## config.mk

```make
export PLATFORM = asap7
export DESIGN_NAME = reg_pull2
export DESIGN_NICKNAME = d
export VERILOG_FILES = /design/src/rtl/reg_pull2_pkg.sv /design/src/rtl/reg_pull2.sv
export SDC_FILE = /design/constraint.sdc
export NUM_CORES = 1
export LEC_CHECK = 0
export ABC_AREA = 1
export BUFFER_PORTS_ARGS = -buffer_cell BUFx2_ASAP7_75t_R
export CAP_MARGIN = 25
export CELL_PAD_IN_SITES_DETAIL_PLACEMENT = 0
export CELL_PAD_IN_SITES_GLOBAL_PLACEMENT = 1
export CORE_AREA = 2.5 2.5 6.6 6.8
export CORNER = BC
export DETAILED_ROUTE_END_ITERATION = 6
export DIE_AREA = 0 0 9.1 9.3
export GPL_TIMING_DRIVEN = 0
export PLACE_DENSITY_LB_ADDON = 0.1
export SLEW_MARGIN = 20
export SYNTH_ARGS = -nofsm -noshare
export SYNTH_HDL_FRONTEND = slang
export SYNTH_SLANG_ARGS = --single-unit
```

## constraint.sdc

```tcl
# times in ps, capacitances in fF
create_clock -name CLK -period 320 [get_ports CLK]
set_input_delay 32 -clock CLK [delete_from_list [all_inputs] [get_ports CLK]]
set_output_delay 32 -clock CLK [all_outputs]
set_load 0.5 [all_outputs]
```

## src/rtl/reg_pull2_pkg.sv

```systemverilog
// rtl/reg_pull2_pkg.sv - occupancy encoding and protocol helpers for reg_pull2
package reg_pull2_pkg;

  // Occupancy is the pair {v1, v0}; v1 without v0 never occurs.
  localparam logic [1:0] OCC_EMPTY = 2'b00;
  localparam logic [1:0] OCC_ONE   = 2'b01;
  localparam logic [1:0] OCC_FULL  = 2'b11;

  function automatic logic [1:0] occ_of(input logic v0, input logic v1);
    return {v1, v0};
  endfunction

  function automatic logic is_violation(input logic [1:0] occ, input logic enq,
                                        input logic deq);
    return (enq && (occ == OCC_FULL)) || (deq && (occ == OCC_EMPTY));
  endfunction

endpackage

```

## src/rtl/reg_pull2.sv

```systemverilog
// rtl/reg_pull2.sv - two-entry registered buffer with reader-side pull handshake
module reg_pull2
  import reg_pull2_pkg::*;
#(
  parameter int               width = 1,
  parameter logic [width-1:0] init  = '0
) (
  input  logic             CLK,
  input  logic             RST,
  input  logic [width-1:0] D_IN,
  input  logic             ENQ,
  output logic             FULL_N,
  input  logic             DEQ,
  output logic             EMPTY_N,
  output logic [width-1:0] D_OUT,
  input  logic             CLR,
  output logic             ERR
);

  logic [width-1:0] r_d0;
  logic [width-1:0] r_d1;
  logic             r_v0;
  logic             r_v1;
  logic             r_err;

  logic [1:0]       w_occ;
  logic [width-1:0] w_d0_nxt;
  logic [width-1:0] w_d1_nxt;
  logic             w_v0_nxt;
  logic             w_v1_nxt;
  logic             w_err_nxt;

  assign w_occ = occ_of(r_v0, r_v1);

  always_comb begin
    w_d0_nxt  = r_d0;
    w_d1_nxt  = r_d1;
    w_v0_nxt  = r_v0;
    w_v1_nxt  = r_v1;
    w_err_nxt = r_err | is_violation(w_occ, ENQ, DEQ);

    case (w_occ)
      OCC_EMPTY: begin
        if (ENQ) begin
          w_v0_nxt = 1'b1;
          w_d0_nxt = D_IN;
        end
      end
      OCC_ONE: begin
        case ({ENQ, DEQ})
          2'b10: begin
            w_v1_nxt = 1'b1;
            w_d1_nxt = D_IN;
          end
          2'b01:   w_v0_nxt = 1'b0;
          2'b11:   w_d0_nxt = D_IN;
          default: ;
        endcase
      end
      OCC_FULL: begin
        // An ENQ while full is dropped; only the pull is acted on.
        if (DEQ) begin
          w_v1_nxt = 1'b0;
          w_d0_nxt = r_d1;
        end
      end
      default: begin
        w_v0_nxt = 1'b0;
        w_v1_nxt = 1'b0;
      end
    endcase

    if (CLR) begin
      w_d0_nxt  = init;
      w_d1_nxt  = init;
      w_v0_nxt  = 1'b0;
      w_v1_nxt  = 1'b0;
      w_err_nxt = 1'b0;
    end
  end

  always_ff @(posedge CLK or negedge RST) begin
    if (!RST) begin
      r_d0  <= init;
      r_d1  <= init;
      r_v0  <= 1'b0;
      r_v1  <= 1'b0;
      r_err <= 1'b0;
    end else begin
      r_d0  <= w_d0_nxt;
      r_d1  <= w_d1_nxt;
      r_v0  <= w_v0_nxt;
      r_v1  <= w_v1_nxt;
      r_err <= w_err_nxt;
    end
  end

  assign EMPTY_N = r_v0;
  assign FULL_N  = ~r_v1;
  assign D_OUT   = r_d0;
  assign ERR     = r_err;

endmodule
```

Word-level counts from Yosys, hierarchy flattened
Index checks and enable logic that the tools add are counted.
{ "word_totals": {"wordCells": 47, "ff_bits": 5} }
{ "classes": {"mux": 17, "eq_ne": 12, "reduce_logical": 11, "n_bitwise": 2} }
{ "op_table": {"columns": ["op", "count"], "rows": [
  ["1-bit two-way mux", 14],
  ["3-bit inequality test (second input constant)", 3],
  ["1-bit case mux with 3 select lines", 3],
  ["2-bit equality test (second input constant)", 3],
  ["3-bit by 2-bit inequality test with 1-bit output (second input constant)", 2],
  ["3-bit AND reduction", 2],
  ["2-bit by 1-bit equality test with 1-bit output (second input constant)", 2],
  ["2-bit inequality test (second input constant)", 2],
  ["4-bit AND reduction", 1],
  ["2-bit nonzero test", 2],
  ["4-bit nonzero test", 1],
  ["1-bit logical AND", 2],
  ["2-bit zero test", 1],
  ["2-bit AND reduction", 1],
  ["1-bit logical OR", 1],
  ["1-bit NOT", 1],
  ["1-bit OR", 1]
]} }

Logic depth before layout (Yosys ltp)
Gate-level depths: netlist (run 1).
{ "depth": {"ltp_word": 5, "depth_mapped": 7, "mapped_depth_nobuf": 6} }

Worst setup path after synthesis (run 1)
Ideal clock, no wire load.
{ "synth_path": {"path_type": "register to register", "from": "register r_v1", "to": "register r_d1", "path_slack_ps": 186.8, "setup_ps": 14.8, "path_stages_with_launch": 6, "required_ps": 305.2, "t_arrival_ps": 118.4, "cell_sequence": "DFFASRHQNx1 BUFx6f INVx3 OR4x1 AND2x2 NOR2x2"} }
{ "synth_between": {"elab_chain_cells": 3} }
{ "synth_lines": {"columns": ["item", "line", "text"], "rows": [
  ["start, declared", "reg_pull2.sv:23", "logic r_v1;"],
  ["start signal, assigned", "reg_pull2.sv:93", "r_v1 <= w_v1_nxt;"],
  ["2-bit by 1-bit equality test with 1-bit output", "reg_pull2.sv:42", "case (w_occ)"],
  ["2-bit nonzero test (no source line)", null, null],
  ["2-bit AND reduction (no source line)", null, null],
  ["end signal, assigned", "reg_pull2.sv:85", "r_d1 <= init;"],
  ["end signal, assigned", "reg_pull2.sv:91", "r_d1 <= w_d1_nxt;"],
  ["end, declared", "reg_pull2.sv:21", "logic [width-1:0] r_d1;"]
]} }
No other way between the ends.
A chain may end at the register's enable or synchronous reset.

Worst setup path in the final report (run 1)
{ "layout_path": {"from": "register r_v0, in the netlist EMPTY_N", "to": "output port EMPTY_N"} }
{ "layout_lines": {"columns": ["item", "line", "text"], "rows": [
  ["start, declared", "reg_pull2.sv:22", "logic r_v0;"],
  ["start signal, assigned", "reg_pull2.sv:92", "r_v0 <= w_v0_nxt;"],
  ["end, declared", "reg_pull2.sv:14", "output logic EMPTY_N,"]
]} }
No word-level cell between the ends.

==> results of run 1 <==
kinds of logic after synthesis:
logic type	count (synthesis)	synth area share [%]
compound gates	13	23.08
simple gates	18	32.97
buf+inv	13	14.73
other cells	1	0.6593
flops	5	28.57
flip-flops by register name, indices dropped and copies added (netlist names):
register  count
D_OUT         1
EMPTY_N       1
ERR           1
r_d1          1
r_v1          1
layout by cell type, fill, tap and decap left out, types with 2 or more instances in the layout:
master	netlist	routed
NOR3x1	2	2
DFFASRHQNx1	5	5
AOI21x1	3	3
NAND2x1	3	3
NAND2x2	2	2
AOI211x1	2	2
INVx1	7	7
OAI21x1	4	4
AND2x2	2	2
NOR2x2	4	4
BUFx2	0	13
TIEHIx1	1	5
BUFx6f	3	3
INVx3	2	2
AO21x1	3	3
layout make-up:
type / count / area share, %
plain buffers: 3 / 5.068
flip-flops and latches: 5 / 21.96
multi-input cells: 31 / 43.07
clock buffers: 4 / 3.378
tie cells: 5 / 2.534
inverters: 10 / 6.250
well taps: 30 / 10.14
repair buffers: 9 / 7.601
report_power, final:
group / internal [mW] / switching (mW)
clock network: 0.0164 / 0.00928
logic: 0.0164 / 0.0219
registers: 0.0215 / 0.00141
critical path: cells and delay by family (launching register included):
family,cells,cell delay [ps]
buf+inv,3,43
flops,1,41
worst max path at each step:
| stage | from | end | slack [ps] |
|---|---|---|---|
| finish | EMPTY_N | EMPTY_N | 176 |
| global route | EMPTY_N | EMPTY_N | 173 |
| detailed placement | r_v1 | r_d1 | 181 |
| global placement | r_v1 | r_d1 | 182 |
| CTS | EMPTY_N | EMPTY_N | 176 |
| floorplan | r_v1 | r_d1 | 187 |
through the flow:
stage	instance area [um2]	hold WS, ps	setup slack (ps)
floorplan	6.809	15.10	186.8
global placement	8.267	32.17	182.0
detailed placement	8.267	32.48	181.5
CTS	8.558	0.06195	176.0
global route	8.631	10.80	173.2
finish	8.631	11.52	175.8
layer usage:
layer  vias up  routed length [um]
M3          15                  49
M1         188                   -
M7           -                   0
M6           0                   0
M2         208                  48
M5           0                   7
M4           6                   6
repair_timing:
action / 4_1_cts / 5_1_grt
hold buffers: 0 / 1
resized for setup: 0 / 0
hold endpoints to repair: 0 / 5
setup buffers: 0 / 0
==> summary.md, run 1 <==
| Metric | Value |
|---|---|
| Overall power | 86.79 uW |
| Pleak | 4.207 nW |
| Post-layout util | 52.62% |
| PwrDens | 10060 nW/um2 |
| Flops & latches, synth | 5 |
| Setup Viol. Count Final | 0 |
| Vias in the first global route | 428 |
| Layout cell share with drive strength beyond 1 | 41.79% |
| M2 Track Usage GR | 4.048% |
| Drt wl/cell | 1.155 um |
| Synth top area share | 28.57% |
| Slew Limit Fails | 0 |
| Worst-margin pin slew | 29.59 ps |
| Critical Path Start Type | flip-flop |
| Register area | 1.895 um2 |
| Total CTS buffers | 3 |
| Ys async rst share | 100.0% |
| DR vias | 417 |
| Footprint of the multi-input gates | 3.718 um2 |
| HP Class | primary input to asynchronous set/reset pin |
| CP peak stage delay | 41 ps |
| Fin cells | 97 |
| Critical Path Fanout Max | 8 |
| H-tree depth | 1 |
| Row count | 15 |
| M3 usage | 3.039% |
| Largest net degree at the start of global routing | 9 |
| Period utilization | 45.07% |
| Largest cells by area after synthesis | DFFASRHQNx1 (29%), NOR2x2 (8.8%), OAI21x1 (7.0%) |
| Critical-path cell list | BUFx6f, INVx3, BUFx2 |
| Yosys top cell by area | DFFASRHQNx1 |
| Area Overhead vs Synth | 30.11% |
| R2r setup slk | 181 ps |
| GR peak layer | M2 |
| Yosys warns | 1 |
| R2r endpoint | r_d1 |
| Most frequent cell after synthesis | INVx1 |
| NumNets Final | 74 |
| Synth cell count leaders | INVx1 (7), DFFASRHQNx1 (5), NOR2x2 (4), OAI21x1 (4) |
| CP max-delay cell | DFFASRHQNx1 |
| Boundary Pins | 10 |
| M4 Use GR | 0.5459% |
| GRT Util Overall | 1.880% |
| Cells after Synth | 50 |
| Sequential area share after synthesis | 28.57% |
| Crit path capture type | output port |
| Height of the die | 9.300 um |
| Die Wd | 9.100 um |
| Top_reg_cell synth | DFFASRHQNx1 |
| WP data arrival | 112 ps |
| Worst Skew | 1.180 ps |
| Max clock buf depth | 2 |
| Max cap viols | 0 |
| CTS tree | built |
| Antenna Cells | 0 |
| Core Area | 16.40 um2 |
| Total grt overflow | 0 |
| Post-placement cell count | 92 |
| Final HPWL DP | 100.1 um |
| Final antenna-violating net count | 0 |
| Critical path type | flip-flop to output port |
| Worst flop-to-flop path startpoint | r_v1 |
| Synth Area per Inst | 0.1327 um2 |
| Maximum vdd drop | 2355 uV |
| Buffers added on ports | 8 |
| DRC Markers | 0 |
| Root Buffer | BUFx2 |
| Fin crit period | 144.2 ps |
| Unique masters post-synth | 21 |
| Synth Cell Area | 6.634 um2 |
| Worst-Skew Late Latency | 26 ps |
| Worst EP required | 288 ps |
| Die footprint | 84.63 um2 |
| Gpl congestion | 0.4679 |
| F_max | 6.933 GHz |
| Via/cell ratio | 4.299 |
| Post-Route WL | 112 um |
| Setup repair after global routing missed its margin | no |
| Initial Util | 40.45% |
| Fillers | 101 |
| Fin Setup TNS | 0 ps |
| Relative slew margins | 90.75% |
| Number of clock sinks | 5 |
| Worst reg2reg path depth | 5 |
| Clock-pin slew of the registers on the worst-case setup and hold paths | 9 ps |
| DRT Pass-1 Iters | 2 |
| Status | complete, no violations |
| First-pass GRT wire length | 192 um |
| Initial drt markers | 1 |
| Fin. Hold Viols | 0 |
(Power assumes the default switching activity.)
==> inputs of run 2 (changes only) <==
--- a/config.mk
+++ b/config.mk
@@ -10,10 +10,10 @@
 export CAP_MARGIN = 25
 export CELL_PAD_IN_SITES_DETAIL_PLACEMENT = 0
 export CELL_PAD_IN_SITES_GLOBAL_PLACEMENT = 1
-export CORE_AREA = 2.5 2.5 6.6 6.8
+export CORE_MARGIN = 2.5
+export CORE_UTILIZATION = 41
 export CORNER = BC
 export DETAILED_ROUTE_END_ITERATION = 6
-export DIE_AREA = 0 0 9.1 9.3
 export GPL_TIMING_DRIVEN = 0
 export PLACE_DENSITY_LB_ADDON = 0.1
 export SLEW_MARGIN = 20
==> constraint.sdc (replaced) <==
# times in ps, capacitances in fF
create_clock -name CLK -period 145 [get_ports CLK]
set_input_delay 14.5 -clock CLK [delete_from_list [all_inputs] [get_ports CLK]]
set_output_delay 14.5 -clock CLK [all_outputs]
set_load 0.5 [all_outputs]
==> run 2 against run 1 <==
First-iteration DRC count grew to 20 times the previous value. Routed wire length is 8.9% higher. Critical path depth is 2 higher. Largest cell class unchanged. Sequential power is 120% higher. Critical path type is now flip-flop to flip-flop. Clock skew is 0.21 ps lower. Combinational power is 120% higher. Flip-flop and latch count stayed put. Setup slack worse by 170 ps. Clock power is 130% higher. Total power is 120% higher. Sequential share of layout area hardly changed.
==> summary.md, run 2 (synthesis gave the netlist of run 1 again) <==
| Metric | Value |
|---|---|
| F_max | 7.128 GHz |
| Final HPWL DP | 104.8 um |
| CP max-delay cell | DFFASRHQNx1 |
| Buffers added on ports | 8 |
| Number of clock sinks | 5 |
| Overall power | 194.4 uW |
| Total grt overflow | 0 |
| Max clock buf depth | 2 |
| Antenna Cells | 0 |
| Drt wl/cell | 1.271 um |
| Die footprint | 81.40 um2 |
| Status | complete, no violations |
| Area Overhead vs Synth | 30.33% |
| Crit path from | r_v1 |
| First-pass GRT wire length | 192 um |
| Critical path endpoint | r_d1 |
| Combinational fraction of design power | 44.1% |
| Worst Skew | 0.9682 ps |
| Crit path capture type | flip-flop |
| Total CTS buffers | 3 |
| NumNets Final | 75 |
| R2r setup slk | 5 ps |
| Fin cells | 96 |
| Row count | 14 |
| Vias in the first global route | 422 |
| Worst EP required | 158 ps |
| Post-Route WL | 122 um |
| M4 Use GR | 1.439% |
| Worst-Skew Late Latency | 27 ps |
| Net Sw Frac | 38.21% |
| Psw | 74.28 uW |
| Critical Path Start Type | flip-flop |
| Pleak | 4.250 nW |
| Worst-margin pin slew | 28.82 ps |
| Worst reg2reg path depth | 5 |
| Fin. Hold Viols | 0 |
| Commonest non-fill, non-tap cell in the layout | BUFx2 |
| Slew Limit Fails | 0 |
| Fin area | 8.646 um2 |
| Crit path depth | 5 |
| CP peak stage delay | 44 ps |
| Setup ws final | 4.710 ps |
| Root Buffer | BUFx2 |
| M3 usage | 3.292% |
| R2r endpoint | r_d1 |
| DR vias | 456 |
| Setup repair after global routing missed its margin | no |
| Relative slew margins | 90.99% |
| Setup Viol. Count Final | 0 |
| WP buf/inv | 2 |
| PwrDens | 22490 nW/um2 |
| Period utilization | 96.75% |
| WP data arrival | 153 ps |
| GR peak layer | M2 |
| Fin Setup TNS | 0 ps |
| Clock-pin slew of the registers on the worst-case setup and hold paths | 9 ps |
| Height of the die | 9.022 um |
| Critical Path Fanout Max | 8 |
| Fin crit period | 140.3 ps |
| DRC Markers | 0 |
| Maximum vdd drop | 4509 uV |
| Gpl congestion | 0.4941 |
| Initial drt markers | 20 |
| Final antenna-violating net count | 0 |
| Via/cell ratio | 4.750 |
| Critical path type | flip-flop to flip-flop |
| H-tree depth | 1 |
| HP Class | primary input to flip-flop |
| Family with the most delay on the worst path | simple AND/OR/NAND/NOR gates |
| Pre-CTS WS | 6.525 ps |
| Layout cell share with drive strength beyond 1 | 42.65% |
| Final hold slack | 4.539 ps |
| Largest net degree at the start of global routing | 9 |
| Post-placement cell count | 90 |
| Post-cts sizing count | 0 |
| Max cap viols | 0 |
| DRT Pass-1 Iters | 2 |
| Boundary Pins | 10 |
| Post-DP Area | 8.209 um2 |
| GRT Util Overall | 1.996% |
| CTS tree | built |
| Sequential group share of total power | 25.9% |
| Internal power | 120.1 uW |
| Most frequent cells in the layout | BUFx2 (14), INVx1 (7), DFFASRHQNx1 (5), TIEHIx1 (5) |
| Die Wd | 9.022 um |
| Initial Util | 44.52% |
| Post-layout util | 58.02% |
| Core Area | 14.90 um2 |
| Critical-path cell list | BUFx6f, INVx3, OR4x1, AND2x2, NOR2x2 |
| Power share of the clock group | 30.0% |
| Worst flop-to-flop path startpoint | r_v1 |
| M2 Track Usage GR | 3.958% |
==> run 2: changes by cell type in the layout (fill, tap and decap cells not counted) <==
cell   previous run  this run
BUFx2            13        14
==> run 2: repair_timing <==
item,in CTS,in global routing
endpoints found under the hold margin,5,0
hold buffers,2,0
setup buffers,0,0
==> run 2: power groups by stage <==
stage | logic (mW) | registers, mW | clock network (mW)
after CTS | 0.0869 | 0.0504 | 0.0581
after global routing | 0.0899 | 0.0506 | 0.0611
after detailed placement | 0.0857 | 0.0511 | 0
final | 0.0857 | 0.0504 | 0.0584
after floorplan | 0.0682 | 0.0508 | 0
after global placement | 0.0856 | 0.0511 | 0
==> run 2: layer usage <==
metal | up-vias | routed length, um | share of wire [%]
M7 | - | 0 | 0
M6 | 0 | 0 | 0
M3 | 22 | 56 | 46
M1 | 190 | - | -
M2 | 238 | 47 | 39
M4 | 6 | 11 | 9.0
M5 | 0 | 6 | 4.9
==> run 2: layout make-up <==
| type | count | area [um2] |
|---|---|---|
| repair buffers | 10 | 0.7290 |
| well taps | 28 | 0.8165 |
| inverters | 10 | 0.5395 |
| fillers | 101 | 6.255 |
| flip-flops and latches | 5 | 1.895 |
| clock buffers | 4 | 0.2916 |
| multi-input cells | 31 | 3.718 |
| plain buffers | 3 | 0.4374 |
| tie cells | 5 | 0.2187 |
==> run 2: worst register-to-register path, delay by kind of cell (launching register included) <==
family | cells | stage delay, ps
buffers and inverters | 2 | 28
DFF | 1 | 44
and+or+nand+nor | 3 | 54
==> run 2: how the worst min path moves through the flow <==
| stage | from | end | cells past startpoint |
|---|---|---|---|
| floorplan | RST | D_OUT | 0 |
| global placement | RST | ERR | 1 |
| detailed placement | RST | ERR | 1 |
| CTS | D_IN | r_d1 | 3 |
| global route | D_IN | r_d1 | 3 |
| finish | D_IN | r_d1 | 3 |
==> inputs of run 3 (changes only) <==
--- a/config.mk
+++ b/config.mk
@@ -5,15 +5,14 @@
 export SDC_FILE = /design/constraint.sdc
 export NUM_CORES = 1
 export LEC_CHECK = 0
-export ABC_AREA = 1
 export BUFFER_PORTS_ARGS = -buffer_cell BUFx2_ASAP7_75t_R
 export CAP_MARGIN = 25
 export CELL_PAD_IN_SITES_DETAIL_PLACEMENT = 0
 export CELL_PAD_IN_SITES_GLOBAL_PLACEMENT = 1
-export CORE_MARGIN = 2.5
-export CORE_UTILIZATION = 41
+export CORE_AREA = 2.5 2.5 6.6 6.8
 export CORNER = BC
 export DETAILED_ROUTE_END_ITERATION = 6
+export DIE_AREA = 0 0 9.1 9.3
 export GPL_TIMING_DRIVEN = 0
 export PLACE_DENSITY_LB_ADDON = 0.1
 export SLEW_MARGIN = 20
==> run 3 against run 2 <==
Sequential share of layout area rose by 6.5 points. Utilization fell by 17 points. Setup slack about the same. Synthesized cell count is 34% lower. Flip-flop and latch count is the same. Critical path depth unchanged. Largest cell class unchanged. Critical path type unchanged. Fmax is essentially flat. Routed wire length is 24% lower. Non-clock buffer count increased by 1. Critical endpoint unchanged. Cell count is 14% lower.
==> summary.md, run 3 <==
| Metric | Value |
|---|---|
| Status | complete, no violations |
| Critical Path Fanout Max | 8 |
| H-tree depth | 1 |
| CP peak stage delay | 44 ps |
| Worst Skew | 0.9047 ps |
| Xor/xnor share of the synthesized area | 0% |
| Root Buffer | BUFx2 |
| M2 wire length | 32 um |
| Slew Limit Fails | 0 |
| Combinational fraction of design power | 23.8% |
| Core Area | 16.40 um2 |
| Height of the die | 9.300 um |
| GRT Util Overall | 1.498% |
| Initial drt markers | 0 |
| Critical-path cell list | BUFx6f, NAND2x1, OR3x1, NAND2x1, OA211x2 |
| Fin Setup TNS | 0 ps |
| Die Wd | 9.100 um |
| Worst-Skew Late Latency | 26 ps |
| WP buf/inv | 1 |
| Crit-path most repeated cell | NAND2x1 |
| Simple-gate share of the synthesized area | 13.07% |
| Adder-Cell Fraction of Synth Area | 0% |
| Worst-margin pin slew | 24.04 ps |
| DR vias | 347 |
| Flops & latches, synth | 5 |
| Final HPWL DP | 84.20 um |
| Layout cell share with drive strength beyond 1 | 43.40% |
| Ys async rst share | 100.0% |
| Maximum vdd drop | 3998 uV |
| CTS tree | built |
| Internal power | 90.01 uW |
| Unique masters post-synth | 14 |
| Power share of the clock group | 44.5% |
| Worst EP required | 157 ps |
| Buffers added on ports | 9 |
| First-pass GRT wire length | 147 um |
| Antenna Cells | 0 |
| Post-Route WL | 93 um |
| Most frequent cell after synthesis | INVx1 |
| F_max | 7.126 GHz |
| Max cap viols | 0 |
| Number of clock sinks | 5 |
| Pleak | 2.917 nW |
| WP data arrival | 152 ps |
| Fin. Hold Viols | 0 |
| Setup Viol. Count Final | 0 |
| Drt wl/cell | 1.120 um |
| Overall power | 126.7 uW |
| Worst reg2reg path depth | 5 |
| R2r endpoint | r_d1 |
| PwrDens | 18970 nW/um2 |
| Relative slew margins | 92.49% |
| Commonest non-fill, non-tap cell in the layout | BUFx2 |
| Synth top area share | 42.48% |
| HP Class | primary input to asynchronous set/reset pin |
| Yosys top cell by area | DFFASRHQNx1 |
| Total CTS buffers | 3 |
| Boundary Pins | 10 |
| Family with the most delay on the worst path | flip-flops |
| Period utilization | 96.78% |
| Vias in the first global route | 339 |
| Worst flop-to-flop path startpoint | r_v1 |
| Synth Area per Inst | 0.1352 um2 |
| Net Sw Frac | 28.95% |
| Final hold slack | 6.023 ps |
| Fin cells | 83 |
| Max clock buf depth | 2 |
| Synth Cell Area | 4.461 um2 |
| Crit path capture type | flip-flop |
| CP max-delay cell | DFFASRHQNx1 |
| Area Overhead vs Synth | 49.69% |
| DRT Pass-1 Iters | 1 |
| Psw | 36.68 uW |
| Via/cell ratio | 4.181 |
| Most frequent cells in the layout | BUFx2 (16), INVx1 (7), DFFASRHQNx1 (5), TIEHIx1 (5), AO21x1 (5) |
| Die footprint | 84.63 um2 |
| Post-layout util | 40.71% |
| Largest net degree at the start of global routing | 9 |
| # Post-CTS Setup Buffers | 0 |
| Clock-pin slew of the registers on the worst-case setup and hold paths | 9 ps |
| Largest cells by area after synthesis | DFFASRHQNx1 (42%), AO21x1 (9.8%), AOI211x1 (7.8%) |
| Gpl congestion | 0.4424 |
| Post-placement cell count | 76 |
| Hold_buf cts | 3 |
| Largest family of logic cells by synthesized area | compound AO/OA/AOI/OAI gates |
| Top_reg_cell synth | DFFASRHQNx1 |
| M3 routed WL | 37 um |
| Setup repair after global routing missed its margin | no |
| Final antenna-violating net count | 0 |
| Synth cell count leaders | INVx1 (7), AO21x1 (5), DFFASRHQNx1 (5) |
| Row count | 15 |
| Sequential group share of total power | 31.8% |
| Yosys warns | 1 |
| Cells after Synth | 33 |
| DRC Markers | 0 |
| Critical Path Start Type | flip-flop |
| R2r setup slk | 5 ps |
| M4 wire length | 13 um |
| Total grt overflow | 0 |
| Crit path from | r_v1 |
| Sequential area share after synthesis | 42.48% |
| Critical path type | flip-flop to flip-flop |
| Compound-Gate Fraction of Synth Area | 30.07% |
| NumNets Final | 60 |
| Post-cts sizing count | 0 |
| Initial Util | 27.20% |
| Fin crit period | 140.3 ps |
==> run 3: changes by cell type after synthesis, sizes merged, moves of 3 or more <==
cell   change
INV        -3
NAND2      -3
NOR2       -3
OAI21      -4
==> run 3: power groups by stage <==
stage          registers (mW)  logic (mW)  clock network (mW)
2_1_floorplan          0.0405      0.0186                   0
3_3_place_gp           0.0407      0.0286                   0
3_5_place_dp           0.0408      0.0288                   0
4_1_cts                0.0403      0.0306              0.0571
5_1_grt                0.0404      0.0320              0.0598
6_report               0.0402      0.0301              0.0563
==> run 3: kinds of logic (layout without fill, tap and decap cells) <==
family / Yosys count / count (layout)
AOI/OAI and AO/OA: 12 / 12
DFF: 5 / 5
other: 1 / 5
buffers and inverters: 9 / 25
and+or+nand+nor: 6 / 6
==> run 3: per-stage QoR <==
stage          area (um2)  setup slack (ps)
2_1_floorplan       4.636             11.80
3_3_place_gp        6.167             7.986
3_5_place_dp        6.167             6.612
4_1_cts             6.678             4.453
5_1_grt             6.678            0.8421
6_report            6.678             4.669
==> run 3: worst max-delay path by stage <==
stage,slack (ps),endpoint,cells after the start
after floorplan,12,r_d1,5
after global placement,8,r_d1,5
after detailed placement,7,r_d1,5
after CTS,4,r_d1,5
after global routing,0.8,r_d1,5
final,5,r_d1,5
==> run 3: cell type report <==
class / count / area [um2]
well taps: 30 / 0.8748
tie cells: 5 / 0.2187
multi-input cells: 18 / 1.925
fillers: 106 / 9.725
clock buffers: 4 / 0.2916
flip-flops and latches: 5 / 1.895
plain buffers: 2 / 0.2916
repair buffers: 12 / 0.8748
inverters: 7 / 0.3062
==> run 3: routing by layer <==
| metal | global-route usage [%] | share of wire [%] |
|---|---|---|
| M5 | 1.769 | 9.7 |
| M4 | 1.092 | 14 |
| M6 | 0 | 0 |
| M2 | 2.562 | 34 |
| M7 | 0 | 0 |
| M3 | 2.181 | 40 |
==> run 3: worst register-to-register path, stage delays in order, from the launching register on <==
cell	delay, ps
DFFASRHQNx1	44
BUFx6f	18
NAND2x1	10
OR3x1	25
NAND2x1	8
OA211x2	20
